===== src/rtl/disp_pkg.sv =====
// Shared constants and types for the multiplexed 7-segment display scanner.
package disp_pkg;

  localparam int NUM_DIGITS = 6;
  localparam int PWM_STEPS  = 15;

  localparam logic [7:0] SEG_OFF    = 8'hFF;
  localparam logic [5:0] DIGIT_NONE = 6'h3F;

  // Active-low one-hot digit selects; element i pulls bit i low.
  localparam logic [NUM_DIGITS-1:0][5:0] DIGIT_SEL = {
    6'b011111,
    6'b101111,
    6'b110111,
    6'b111011,
    6'b111101,
    6'b111110
  };

  typedef enum logic [1:0] {
    IDLE  = 2'd0,
    BLANK = 2'd1,
    DRIVE = 2'd2
  } scan_state_t;

  // Width helper: a counter for N states never collapses to zero bits.
  function automatic int cnt_width(input int n);
    return (n > 1) ? $clog2(n) : 1;
  endfunction

endpackage


===== src/rtl/disp_pwm.sv =====
// PWM step counter for one drive slot and the "lit" decision for the next cycle.
module disp_pwm
  import disp_pkg::*;
(
  input  logic       clk,
  input  logic       rst,
  input  logic       drive_next,
  input  logic       drive_entry,
  input  logic [3:0] brightness,
  output logic       lit_next
);

  localparam logic [3:0] PWM_LAST = 4'(PWM_STEPS - 1);

  logic [3:0] cnt;
  logic [3:0] cnt_next;

  // Next count: restart at 0 on slot entry, wrap after the last step, park at 0 outside DRIVE.
  always_comb begin
    cnt_next = '0;
    if (drive_next && !drive_entry) begin
      cnt_next = (cnt == PWM_LAST) ? 4'd0 : cnt + 4'd1;
    end
  end

  // Lit when the step is below the duty level, so 0 never lights and 15 always does.
  assign lit_next = drive_next && (cnt_next < brightness);

  // Step counter register.
  always_ff @(posedge clk or posedge rst) begin
    if (rst) begin
      cnt <= '0;
    end else begin
      cnt <= cnt_next;
    end
  end

endmodule


===== src/rtl/display_scan_ctrl.sv =====
// Frame-buffered scan scheduler for a 6-digit multiplexed 7-segment display.
// Producers fill a back buffer and request a commit; the back buffer is copied
// to the front buffer only at frame boundaries (or at once while idle).
//
// Write handshake: a write (and/or commit) transfers on a rising clk edge where
// wr_valid (or wr_commit) and wr_ready are both 1. wr_ready depends only on
// internal state, never combinationally on wr_valid/wr_commit. Once a commit is
// accepted, wr_ready stays low until the swap has happened.
module display_scan_ctrl
  import disp_pkg::*;
#(
  parameter int DWELL_CYCLES = 50000,
  parameter int BLANK_CYCLES = 64,
  parameter int BLINK_FRAMES = 64
) (
  input  logic       clk,
  input  logic       rst,
  input  logic       enable,
  input  logic       wr_valid,
  output logic       wr_ready,
  input  logic [2:0] wr_idx,
  input  logic [7:0] wr_seg,
  input  logic       wr_commit,
  input  logic [3:0] brightness,
  input  logic [5:0] blink_mask,
  output logic [7:0] seg,
  output logic [5:0] digit_sel,
  output logic       frame_tick
);

  localparam int DW = cnt_width(DWELL_CYCLES);
  localparam int BW = cnt_width(BLANK_CYCLES);
  localparam int KW = cnt_width(BLINK_FRAMES);

  localparam logic [DW-1:0] DWELL_LAST = DW'(DWELL_CYCLES - 1);
  localparam logic [BW-1:0] BLANK_LAST = BW'(BLANK_CYCLES - 1);
  localparam logic [KW-1:0] BLINK_LAST = KW'(BLINK_FRAMES - 1);
  localparam logic [2:0]    IDX_LAST   = 3'(NUM_DIGITS - 1);

  // Scan state
  scan_state_t   state, state_next;
  logic [DW-1:0] dwell_cnt, dwell_next;
  logic [BW-1:0] blank_cnt, blank_next;
  logic [2:0]    idx, idx_next;
  logic          tick_next;

  // Blink state
  logic [KW-1:0] blink_cnt, blink_cnt_next;
  logic          blink_phase, blink_phase_next;

  // Buffers and commit tracking
  logic [7:0] front      [NUM_DIGITS];
  logic [7:0] back       [NUM_DIGITS];
  logic [7:0] front_next [NUM_DIGITS];
  logic [7:0] back_next  [NUM_DIGITS];
  logic       pending, pending_next;
  logic       accept_wr, accept_commit, swap;

  // Output shaping
  logic       drive_next, drive_entry, pwm_lit_next, show_next;
  logic [7:0] seg_next;
  logic [5:0] digit_sel_next;

  // Scan FSM next state: BLANK gap, then DRIVE dwell, advancing the digit index.
  always_comb begin
    state_next = state;
    dwell_next = dwell_cnt;
    blank_next = blank_cnt;
    idx_next   = idx;
    tick_next  = 1'b0;
    if (!enable) begin
      state_next = IDLE;
      dwell_next = '0;
      blank_next = '0;
      idx_next   = '0;
    end else begin
      case (state)
        IDLE: begin
          state_next = BLANK;
          blank_next = '0;
        end
        BLANK: begin
          if (blank_cnt == BLANK_LAST) begin
            state_next = DRIVE;
            blank_next = '0;
            dwell_next = '0;
          end else begin
            blank_next = blank_cnt + BW'(1);
          end
        end
        DRIVE: begin
          if (dwell_cnt == DWELL_LAST) begin
            state_next = BLANK;
            dwell_next = '0;
            tick_next  = (idx == IDX_LAST);
            idx_next   = (idx == IDX_LAST) ? 3'd0 : idx + 3'd1;
          end else begin
            dwell_next = dwell_cnt + DW'(1);
          end
        end
        default: begin
          state_next = IDLE;
          dwell_next = '0;
          blank_next = '0;
          idx_next   = '0;
        end
      endcase
    end
  end

  // Scan FSM state register.
  always_ff @(posedge clk or posedge rst) begin
    if (rst) begin
      state     <= IDLE;
      dwell_cnt <= '0;
      blank_cnt <= '0;
      idx       <= '0;
    end else begin
      state     <= state_next;
      dwell_cnt <= dwell_next;
      blank_cnt <= blank_next;
      idx       <= idx_next;
    end
  end

  // Blink phase advances on frame ticks; the frame count restarts when scanning stops.
  always_comb begin
    blink_cnt_next   = blink_cnt;
    blink_phase_next = blink_phase;
    if (!enable) begin
      blink_cnt_next = '0;
    end else if (frame_tick) begin
      if (blink_cnt == BLINK_LAST) begin
        blink_cnt_next   = '0;
        blink_phase_next = ~blink_phase;
      end else begin
        blink_cnt_next = blink_cnt + KW'(1);
      end
    end
  end

  // Blink register.
  always_ff @(posedge clk or posedge rst) begin
    if (rst) begin
      blink_cnt   <= '0;
      blink_phase <= 1'b0;
    end else begin
      blink_cnt   <= blink_cnt_next;
      blink_phase <= blink_phase_next;
    end
  end

  // Buffer updates: writes land in back; a pending commit copies back to front
  // in the frame_tick cycle, or straight away while idle.
  always_comb begin
    accept_wr     = wr_valid && wr_ready;
    accept_commit = wr_commit && wr_ready;
    swap          = pending && (frame_tick || (state == IDLE));
    for (int i = 0; i < NUM_DIGITS; i++) begin
      back_next[i]  = back[i];
      front_next[i] = swap ? back[i] : front[i];
      if (accept_wr && (wr_idx == 3'(i))) begin
        back_next[i] = wr_seg;
      end
    end
    pending_next = pending;
    if (swap) begin
      pending_next = 1'b0;
    end else if (accept_commit) begin
      pending_next = 1'b1;
    end
  end

  // Buffer and commit registers.
  always_ff @(posedge clk or posedge rst) begin
    if (rst) begin
      for (int i = 0; i < NUM_DIGITS; i++) begin
        front[i] <= SEG_OFF;
        back[i]  <= SEG_OFF;
      end
      pending <= 1'b0;
    end else begin
      for (int i = 0; i < NUM_DIGITS; i++) begin
        front[i] <= front_next[i];
        back[i]  <= back_next[i];
      end
      pending <= pending_next;
    end
  end

  assign drive_next  = (state_next == DRIVE);
  assign drive_entry = drive_next && (state != DRIVE);

  disp_pwm u_pwm (
    .clk         (clk),
    .rst         (rst),
    .drive_next  (drive_next),
    .drive_entry (drive_entry),
    .brightness  (brightness),
    .lit_next    (pwm_lit_next)
  );

  // Output values for the next cycle, so the first DRIVE cycle already shows the digit.
  always_comb begin
    show_next      = pwm_lit_next && !(blink_phase_next && blink_mask[idx_next]);
    seg_next       = SEG_OFF;
    digit_sel_next = DIGIT_NONE;
    if (show_next) begin
      seg_next       = front_next[idx_next];
      digit_sel_next = DIGIT_SEL[idx_next];
    end
  end

  // Output registers.
  always_ff @(posedge clk or posedge rst) begin
    if (rst) begin
      seg        <= SEG_OFF;
      digit_sel  <= DIGIT_NONE;
      frame_tick <= 1'b0;
      wr_ready   <= 1'b1;
    end else begin
      seg        <= seg_next;
      digit_sel  <= digit_sel_next;
      frame_tick <= tick_next;
      wr_ready   <= ~pending_next;
    end
  end

endmodule


===== config.mk =====
export PLATFORM = ihp-sg13g2
export DESIGN_NAME = display_scan_ctrl
export DESIGN_NICKNAME = d
export VERILOG_FILES = /design/src/rtl/disp_pkg.sv /design/src/rtl/disp_pwm.sv /design/src/rtl/display_scan_ctrl.sv
export SDC_FILE = /design/constraint.sdc
export NUM_CORES = 1
export LEC_CHECK = 0
export BUFFER_PORTS_ARGS = -buffer_cell sg13g2_buf_2
export CAP_MARGIN = 0
export CORE_MARGIN = 20
export CORE_UTILIZATION = 54
export DETAILED_ROUTE_END_ITERATION = 8
export HOLD_SLACK_MARGIN = 0.02
export PLACE_DENSITY_LB_ADDON = 0.15
export RECOVER_POWER = 25
export SYNTH_ARGS = -nofsm -noshare
export SYNTH_HDL_FRONTEND = slang
export SYNTH_HIERARCHICAL = 1
export SYNTH_SLANG_ARGS = --single-unit

===== constraint.sdc =====
create_clock -name clk -period 3 [get_ports clk]
set_input_delay 0.3 -clock clk [delete_from_list [all_inputs] [get_ports clk]]
set_output_delay 0.3 -clock clk [all_outputs]
set_load 0.03 [all_outputs]

==> results of run 1 <==
==> stage by stage <==
step,worst slack (ns),cell area (um^2),cells,hold WS (ns),util
after floorplan,1.07,12900,686,0.262,-
after global placement,0.546,13200,738,0.270,0.566
after detailed placement,0.412,13200,738,0.275,0.566
after CTS,0.407,14800,796,0.117,0.633
after global routing,0.126,14800,796,0.112,0.633
final,0.389,14800,796,0.141,0.633
==> sequential cells by signal (all words and copies together), names as in the netlist <==
signal	cells
back	48
front	48
dwell_cnt	16
seg	8
blank_cnt	6
blink_cnt	6
digit_sel	6
u_pwm/cnt	4
idx	3
state	2
blink_phase	1
frame_tick	1
pending	1
wr_ready	1
==> cells by family (layout without fill, tap and decap cells) <==
family | Yosys count | count (layout) | share of synthesized area
flip-flops | 151 | 151 | 0.572
multiplexers | 74 | 74 | 0.106
AND/OR/NAND/NOR | 224 | 224 | 0.151
buffers and inverters | 91 | 201 | 0.0586
XOR/XNOR | 12 | 12 | 0.0135
AO/OA/AOI/OAI | 134 | 134 | 0.0986
==> worst paths after layout <==
check	slack (ns)	depth (start not counted)	to
worst max-delay path	0.39	17	seg[0]$_DFF_PP1_
worst min-delay path	0.14	2	back[7]$_DFFE_PP1P_
worst max register to register	0.39	17	seg[0]$_DFF_PP1_
worst min register to register	0.28	2	back[20]$_DFFE_PP1P_
max in group asynchronous	1.91	5	dwell_cnt[5]$_DFFE_PP0P_
min in group asynchronous	0.22	2	u_pwm/cnt[2]$_DFF_PP0_
==> worst reg2reg max path, stage by stage (launching register included) <==
cell and delay, ns:
dfrbpq_1 0.23, nand4_1 0.28, or4_1 0.31, nor2_1 0.18, nor3_1 0.07, a21oi_1 0.07
nor2_1 0.08, nor2b_1 0.11, nand2b_1 0.14, nor2_1 0.08, a221oi_1 0.10, o21ai_1 0.06
a21oi_1 0.08, inv_1 0.06, a21oi_1 0.04, o21ai_1 0.16, buf_1 0.33, nor3_2 0.10
==> cells in the mapped netlist (10+ instances only) <==
library cell and count:
dfrbpq_1 151, o21ai_1 85, nor2_1 73, mux2_1 59, nand2_1 55, inv_1 38, buf_1 31, a21oi_1 29
nor2b_1 18, nand3_1 16, mux2_2 15, buf_4 11, a22oi_1 10, nor3_1 10
==> report_power, final <==
group	internal [uW]	total, uW	switching, uW
Sequential	3580	3730	153
Clock	1590	2290	701
Combinational	422	801	379
Total	5590	6820	1230
==> routing by layer <==
metal	wire, um	vias up	share of wire
Metal3	9980	126	0.44
Metal5	39	-	0.0017
Metal4	709	2	0.031
Metal1	-	2658	-
Metal2	12100	2430	0.53
==> layout make-up <==
cell class,instances,share of cell area
Sequential cell,151,0.500
Multi-Input combinational cell,444,0.323
Timing Repair Buffer,102,0.0561
Inverter,41,0.0155
Clock buffer,49,0.102
Clock inverter,9,0.00331
==> metrics, run 1 <==
status=complete, but fails checks; failing checks=max-fanout violations; Syn Std Cell Area=12900 um^2; H-tree Lvls=5; crit path max-delay cell type=buf_1; launching element type of the critical path=flop; Multi-input gate area=4780 um^2; largest vdd supply drop=3.59 mV; delay-heaviest family, CP=simple AND/OR/NAND/NOR gates; Slew @ Worst Pin=0.693 ns; worst path buffer plus inverter count=2; register area share after synthesis=0.572; Max Slew Vio Count=0; I/O Pins=42; gr busiest metal=Metal2; GRT overflow=0; Root Buffer=buf_8; routability cong.=0.489; vias in the first global route=5326; DP HPWL=16600 um; Initial DRC Count=201; post_cts resized=0; Max Clock Skew=0.0116 ns; WP data required=3.24 ns; CTS tree=built; Fin. Hold Viols=0; Post-route DRC=0; core area=23400 um^2; DRT Wirelength=22900 um; Clock Latency Late Sink=0.37 ns; leakage power total=0.638 uW; Synth area leader=dfrbpq_1; Metal4 GRT Util=0; RSZ-0062 raised after global routing=no; CTS Buffer Depth=3; Synth Register Bits=151; Worst slew margin=0.724; max-cap viol count=0; Arr. time, crit path=2.85 ns; n_taps=0; IO Port Bufs=41; n_diodes=0; setup TNS=0 ns; Crit. Startpoint=dwell_cnt[1]$_DFFE_PP0P_; chip width=195 um; CP Capture Type=flop; Cells after Synth=686; Fmax=0.383 GHz; layout cell share with drive strength beyond 1=0.158; hold buffer count at cts=0; crit path cell chain=nand4_1 > or4_1 > nor2_1 > nor3_1 > a21oi_1 > nor2_1 > nor2b_1 > nand2b_1 > nor2_1 > a221oi_1 > o21ai_1 > a21oi_1 > inv_1 > a21oi_1 > o21ai_1 > buf_1 > nor3_2; Final Power=6820 uW; syn_area_per_cell=18.9 um^2; Die Height=195 um; Final Cycle Share=0.870; syn_nets=712; antenna violations before repair=0; GR Util Metal3=0.126; initial core utilization=0.553; ys flop type=dfrbpq_1; max-fanout violation count=1; Post-CTS Setup Inserts=0; crit-path max FO=7; Yosys cell types=34; CTS clk-pin slew, worst paths=0.03 ns; Filler Cell Count=1149; Setup violations, final=0; slowest stage delay, CP=0.33 ns; largest net degree at the start of global routing=17; kind of critical path=reg -> reg; GRT Total Usage=0.0821; pwr/cell area=461 nW/um^2; Metal2 Track Usage GR=0.212; FF-to-FF Start=dwell_cnt[1]$_DFFE_PP0P_; most frequent cells in the layout=dfrbpq_1, o21ai_1, nor2_1; clock period minus worst slack=2.61 ns; Core Rows=40; vias per std cell=6.55; Hold Path Class=in -> reg; DRT Pass-1 Iters=4; Clock Sinks=151; Inserted Clock Buffers=49; Die ar.=37900 um^2; wire per inst=28.7 um; via count=5216; top-area cell type share of the netlist area=0.572; area delta synth->final=14.3%; nets=815; Syn. warnings=4; Storage cell area=7400 um^2; Routed Antenna Nets=0; synth top area cells=dfrbpq_1, mux2_1, o21ai_1, nor2_1, nand2_1; worst hold start=wr_seg[7]; most common cell after layout, fill and taps aside=dfrbpq_1; first-pass GRT wire length=36200 um
No activity file was read; power rests on OpenSTA's default activity.
==> run 2, diff against run 1 <==
- MAX_ROUTING_LAYER: unset -> Metal4
==> run 2 against run 1 <==
Compared with the run above: the flow still finishes with violations (max-fanout violations); routed wire length is essentially flat; power barely moved; clock skew fell by 0.0047 ns; clock-buffer cell count did not move; worst hold slack gained 0.0012 ns; maximum frequency up 0.39%; die area unchanged; critical endpoint unchanged; highest routed layer is now Metal4.
==> metrics, run 2 (synthesis results as in run 1) <==
status=complete, but fails checks; failing checks=max-fanout violations; Setup violations, final=0 (unchanged); Slew @ Worst Pin=0.702 ns (+0.00945 ns); clock period minus worst slack=2.60 ns (-0.0102 ns); Arr. time, crit path=2.84 ns (about the same); largest net degree at the start of global routing=17 (unchanged); first-pass GRT wire length=36400 um (+0.42%); non-filler cells, final=796 (unchanged); n_taps=0 (unchanged); Max Clock Skew=0.00691 ns (-0.00470 ns); Root Buffer=buf_8; kind of critical path=reg -> reg; core area=23400 um^2 (unchanged); Routed Antenna Nets=0 (unchanged); vias per std cell=6.51 (-0.73%); IO Port Bufs=41 (unchanged); GRT Total Usage=0.114 (+0.0318); slowest stage delay, CP=0.33 ns (about the same); crit path max-delay cell type=buf_1; area delta synth->final=14.3% (unchanged); CTS tree=built; n_diodes=0 (unchanged); leakage power total=0.638 uW (unchanged); vias in the first global route=5342 (+0.30%); Die ar.=37900 um^2 (unchanged); Post-CTS Setup Inserts=0 (unchanged); Fin. Hold Viols=0 (unchanged); max-cap viol count=0 (unchanged); Die Height=195 um (unchanged); post_cts resized=0 (unchanged); routability cong.=0.603 (+23%); wire per inst=28.7 um (about the same); Initial DRC Count=213 (+6.0%); antenna violations before repair=0 (unchanged); Inserted Clock Buffers=49 (unchanged); layout cell share with drive strength beyond 1=0.158 (unchanged); DP HPWL=16600 um (unchanged); Metal2 Track Usage GR=0.212 (+0.000465); most common cell after layout, fill and taps aside=dfrbpq_1; worst path buffer plus inverter count=2 (unchanged); delay-heaviest family, CP=simple AND/OR/NAND/NOR gates; launching element type of the critical path=flop; Clock Sinks=151 (unchanged); Filler Cell Count=1149 (unchanged); max-fanout violation count=1 (unchanged); Hold Path Class=in -> reg; pwr/cell area=461 nW/um^2 (about the same); CTS clk-pin slew, worst paths=0.03 ns (about the same); CP Capture Type=flop; placed cells=738 (unchanged); chip width=195 um (unchanged); setup TNS=0 ns (unchanged); Post-route DRC=0 (unchanged); CTS Buffer Depth=3 (unchanged); H-tree Lvls=5 (unchanged); Clock Latency Late Sink=0.37 ns (about the same); Final Cycle Share=0.867 (-0.00339); RSZ-0062 raised after global routing=no; Metal4 GRT Util=0 (unchanged); Worst slew margin=0.720 (-0.00377); WP data required=3.24 ns (about the same); via count=5178 (-0.73%); GR Util Metal3=0.126 (-0.000358); I/O Pins=42 (unchanged); GRT overflow=0 (unchanged); Core Rows=40 (unchanged); biggest regs=back: 48 flops, front: 48 flops, dwell_cnt: 16 flops; DRT Wirelength=22900 um (about the same); crit path cell chain=nand4_1 > or4_1 > nor2_1 > nor3_1 > a21oi_1 > nor2_1 > nor2b_1 > nand2b_1 > nor2_1 > a221oi_1 > o21ai_1 > a21oi_1 > inv_1 > a21oi_1 > o21ai_1 > buf_1 > nor3_2; largest vdd supply drop=3.57 mV (-0.33%); crit-path max FO=7 (unchanged); Max Slew Vio Count=0 (unchanged); DRT Pass-1 Iters=5 (+1); nets=815 (unchanged); initial core utilization=0.553 (unchanged); gr busiest metal=Metal2; Fmax=0.385 GHz (+0.39%); hold buffer count at cts=0 (unchanged); most frequent cells in the layout=dfrbpq_1, o21ai_1, nor2_1
==> run 2: path summary, 6_finish.rpt <==
path,start,end,slack [ns],cells after the start
max,dwell_cnt[0]$_DFFE_PP0P_,seg[0]$_DFF_PP1_,0.40,17
min,wr_seg[7],back[7]$_DFFE_PP1P_,0.14,2
max reg2reg,dwell_cnt[0]$_DFFE_PP0P_,seg[0]$_DFF_PP1_,0.40,17
min reg2reg,back[20]$_DFFE_PP1P_,back[20]$_DFFE_PP1P_,0.28,2
max in group asynchronous,rst,dwell_cnt[5]$_DFFE_PP0P_,1.93,5
min in group asynchronous,rst,u_pwm/cnt[2]$_DFF_PP0_,0.22,2
==> run 2: final cells by class <==
class                   count  area (um^2)  share of cell area
clock inverters             9         49.0             0.00331
clock buffers              49         1500               0.102
multi-input cells         444         4780               0.323
flip-flops and latches    151         7400               0.500
repair buffers            102          829              0.0561
inverters                  41          229              0.0155
==> run 2: layer usage <==
metal / vias up / routed length [um]
Metal1: 2658 / -
Metal2: 2402 / 12100
Metal3: 118 / 9980
Metal4: 0 / 755
Metal5: - / 0
==> run 2: stage by stage <==
stage,hold WS (ns),util,setup slack (ns),power (uW),cell area (um^2)
floorplan,0.262,-,1.07,4330,12900
global placement,0.270,0.566,0.546,4510,13200
detailed placement,0.275,0.566,0.412,4550,13200
CTS,0.117,0.633,0.407,6850,14800
global route,0.114,0.633,0.111,7060,14800
finish,0.143,0.633,0.399,6810,14800
==> run 2: power breakdown <==
part	internal (uW)	switching (uW)	total [uW]
registers	3580	154	3730
logic	422	377	799
clock network	1590	695	2280
total	5590	1230	6810
==> run 2: worst reg2reg max path, stage delays in order (launching register included) <==
cell	delay, ns
dfrbpq_1	0.23
nand4_1	0.27
or4_1	0.31
nor2_1	0.17
nor3_1	0.07
a21oi_1	0.07
nor2_1	0.08
nor2b_1	0.11
nand2b_1	0.14
nor2_1	0.08
a221oi_1	0.09
o21ai_1	0.06
a21oi_1	0.08
inv_1	0.06
a21oi_1	0.05
o21ai_1	0.17
buf_1	0.33
nor3_2	0.10
==> run 3, diff against run 2 <==
- ABC_AREA: unset -> 1
- CTS_CLUSTER_DIAMETER: unset -> 40
==> run 3 against run 2 <==
Compared with the run above: the flow still finishes with violations (max-fanout violations); die area is 2.6% lower; area after synthesis is 3.2% lower; synthesized cell count is 3.9% higher; setup slack better by 0.25 ns; sequential power hardly changed; first-iteration DRC count is 2.8% lower; sequential cell count stayed put; final cell count is 5.5% higher; combinational power is 6.9% higher.
==> metrics, run 3 <==
Final Cycle Share=0.783 (-0.0839); Util after Layout=0.651 (+0.0188); initial core utilization=0.560 (+0.00639); max-fanout violation count=1 (unchanged); slowest stage delay, CP=0.21 ns (-0.12 ns); pre-CTS setup slack=0.675 ns (+0.263 ns); placed cells=782 (+6.0%); ys flop type=dfrbpq_1; Setup crit end=seg[0]$_DFF_PP1_; syn_area_per_cell=17.6 um^2 (-6.9%); Hold Path Cell Cnt=2 (unchanged); Routed Antenna Nets=0 (unchanged); Arr. time, crit path=2.59 ns (-0.25 ns); via count=5174 (-0.077%); Hold Path Class=in -> reg; chip width=192 um (-1.3%); biggest regs=back: 48 flops, front: 48 flops, dwell_cnt: 16 flops; leakage power total=0.589 uW (-7.7%); Fmax=0.426 GHz (+11%); DRT Pass-1 Iters=4 (-1); DRT Wirelength=21700 um (-5.3%); H-tree Lvls=5 (unchanged); Die ar.=37000 um^2 (-2.6%); launching element type of the critical path=flop; Filler Cell Count=1072 (-6.7%); Clock Latency Late Sink=0.37 ns (about the same); Fin. Hold Viols=0 (unchanged); Synth Register Bits=151 (unchanged); Syn Std Cell Area=12500 um^2 (-3.2%); first-pass GRT wire length=35800 um (-1.8%); vias per std cell=6.16 (-5.3%); Yosys cell types=29 (-15%); syn_nets=739 (+3.8%); Max Clock Skew=0.00455 ns (-0.00235 ns); Syn. warnings=4 (unchanged); synth top area cells=dfrbpq_1, nand2_1, mux2_1, o21ai_1, inv_1; pwr/cell area=473 nW/um^2 (+2.5%); largest net degree at the start of global routing=17 (unchanged); failing checks=max-fanout violations; Root Buffer=buf_8; vias in the first global route=5470 (+2.4%); CTS tree=built; CTS clk-pin slew, worst paths=0.02 ns (about the same); Die Height=192 um (-1.3%); GRT overflow=0 (unchanged); post-route setup slack=0.651 ns (+0.252 ns); count leader, synth=dfrbpq_1; most common cell after layout, fill and taps aside=dfrbpq_1; max-cap viol count=0 (unchanged); DP HPWL=16400 um (-1.2%); n_taps=0 (unchanged); Slew @ Worst Pin=0.401 ns (-0.302 ns); routability cong.=0.605 (+0.38%); non-filler cells, final=840 (+5.5%); worst path buffer plus inverter count=5 (+3); nets=859 (+5.4%); GRT Total Usage=0.115 (+0.00117); Setup violations, final=0 (unchanged); status=complete, but fails checks; Core Rows=39 (-2.5%); Crit. Startpoint=blank_cnt[0]$_DFFE_PP0P_; reg2reg setup slack=0.65 ns (+0.25 ns); largest vdd supply drop=6.66 mV (+86%); hold slack=0.131 ns (-0.0112 ns); Post-CTS Setup Inserts=0 (unchanged); register area share after synthesis=0.591 (+0.0190); Inserted Clock Buffers=49 (unchanged); stages on the worst setup path=24 (+7); delay-heaviest family, CP=simple AND/OR/NAND/NOR gates; setup TNS=0 ns (unchanged); top-area cell type share of the netlist area=0.591 (+0.0190); Initial DRC Count=207 (-2.8%); crit path cell chain=nand2_1 > nor2_1 > inv_1 > nor2_1 > inv_1 > nor2_1 > inv_1 > nor2_1 > inv_1 > o21ai_1 > o21ai_1 > nor2_1 > nor2b_2 > nand2_1 > nand2_2 > nand2_2 > nand2_1 > nand2_1 > nand2_1 > nor2b_2 > nor2b_2 > nand2_2 > buf_1 > nor2b_2; I/O Pins=42 (unchanged); kind of critical path=reg -> reg; WP data required=3.24 ns (about the same); hold buffer count at cts=0 (unchanged); Post-route DRC=0 (unchanged); FF-to-FF Start=blank_cnt[0]$_DFFE_PP0P_; most frequent cells in the layout=dfrbpq_1, nand2_1, inv_1; Worst slew margin=0.840 (+0.120); R2R Path End=seg[0]$_DFF_PP1_; IO Port Bufs=41 (unchanged); wire per inst=25.8 um (-10%); antenna violations before repair=0 (unchanged); Synth area leader=dfrbpq_1; Clock Sinks=151 (unchanged); crit-path max FO=8 (+1); Max Slew Vio Count=0 (unchanged); RSZ-0062 raised after global routing=no; R2R depth=24 (+7); n_diodes=0 (unchanged); crit path max-delay cell type=buf_1; clock period minus worst slack=2.35 ns (-0.252 ns); post_cts resized=0 (unchanged); CP Capture Type=flop; Cells after Synth=713 (+3.9%); area delta synth->final=16.4%; most frequent cells after synthesis=dfrbpq_1, nand2_1, inv_1, o21ai_1, nor2_1; core area=22400 um^2 (-4.3%); CTS Buffer Depth=3 (unchanged); layout cell share with drive strength beyond 1=0.156 (-0.00234)
[run 3: changes by cell type in the layout (fill, tap and decap cells not counted), sizes merged, moves of 5 or more]
| cell | change |
|---|---|
| o21ai | -18 |
| a21o | -7 |
| nand2b | +5 |
| nor2 | -15 |
| nor4 | -7 |
| inv | +36 |
| xor2 | -6 |
| nand3 | +24 |
| mux2 | -27 |
| nand4 | -6 |
| nand2 | +84 |
[run 3: layout make-up]
class                      instances  area [um^2]  area share
sequential                       151         7400       0.508
multi-input combinational        452         4380       0.301
clock buffer                      49         1500       0.103
timing repair buffer             102          815      0.0559
inverter                          77          425      0.0291
clock inverter                     9         49.0     0.00336
[run 3: power by group]
part	total (uW)	switching [uW]	internal, uW
registers	3760	177	3580
logic	854	415	438
clock network	2270	681	1590
total	6880	1270	5610
[run 3: worst min path at each step]
| stage | start | to | slack (ns) |
|---|---|---|---|
| 6_report | wr_seg[1] | back[41]$_DFFE_PP1P_ | 0.13 |
| 5_1_grt | wr_seg[1] | back[9]$_DFFE_PP1P_ | 0.11 |
| 2_1_floorplan | back[25]$_DFFE_PP1P_ | back[25]$_DFFE_PP1P_ | 0.27 |
| 3_5_place_dp | back[16]$_DFFE_PP1P_ | back[16]$_DFFE_PP1P_ | 0.28 |
| 4_1_cts | wr_seg[1] | back[9]$_DFFE_PP1P_ | 0.11 |
| 3_3_place_gp | back[39]$_DFFE_PP1P_ | back[39]$_DFFE_PP1P_ | 0.28 |
[run 3: per-layer routing]
metal	track usage	wire, um	up-vias
Metal1	-	-	2684
Metal2	0.219	12400	2429
Metal3	0.124	9080	61
Metal4	0	245	0
Metal5	-	0	-
[run 3: kinds of logic (layout without fill, tap and decap cells)]
group / after synthesis / in the layout / share of synthesized area
and+or+nand+nor: 295 / 295 / 0.198
DFF: 151 / 151 / 0.591
buffers and inverters: 110 / 237 / 0.0593
AOI/OAI and AO/OA: 107 / 107 / 0.0798
muxes: 47 / 47 / 0.0681
xor gates and xnor gates: 3 / 3 / 0.00348
[run 3: through the flow]
stage	power, uW	instance area, um^2
floorplan	4380	12500
global placement	4580	13000
detailed placement	4620	13000
CTS	6910	14600
global route	7140	14600
finish	6880	14600
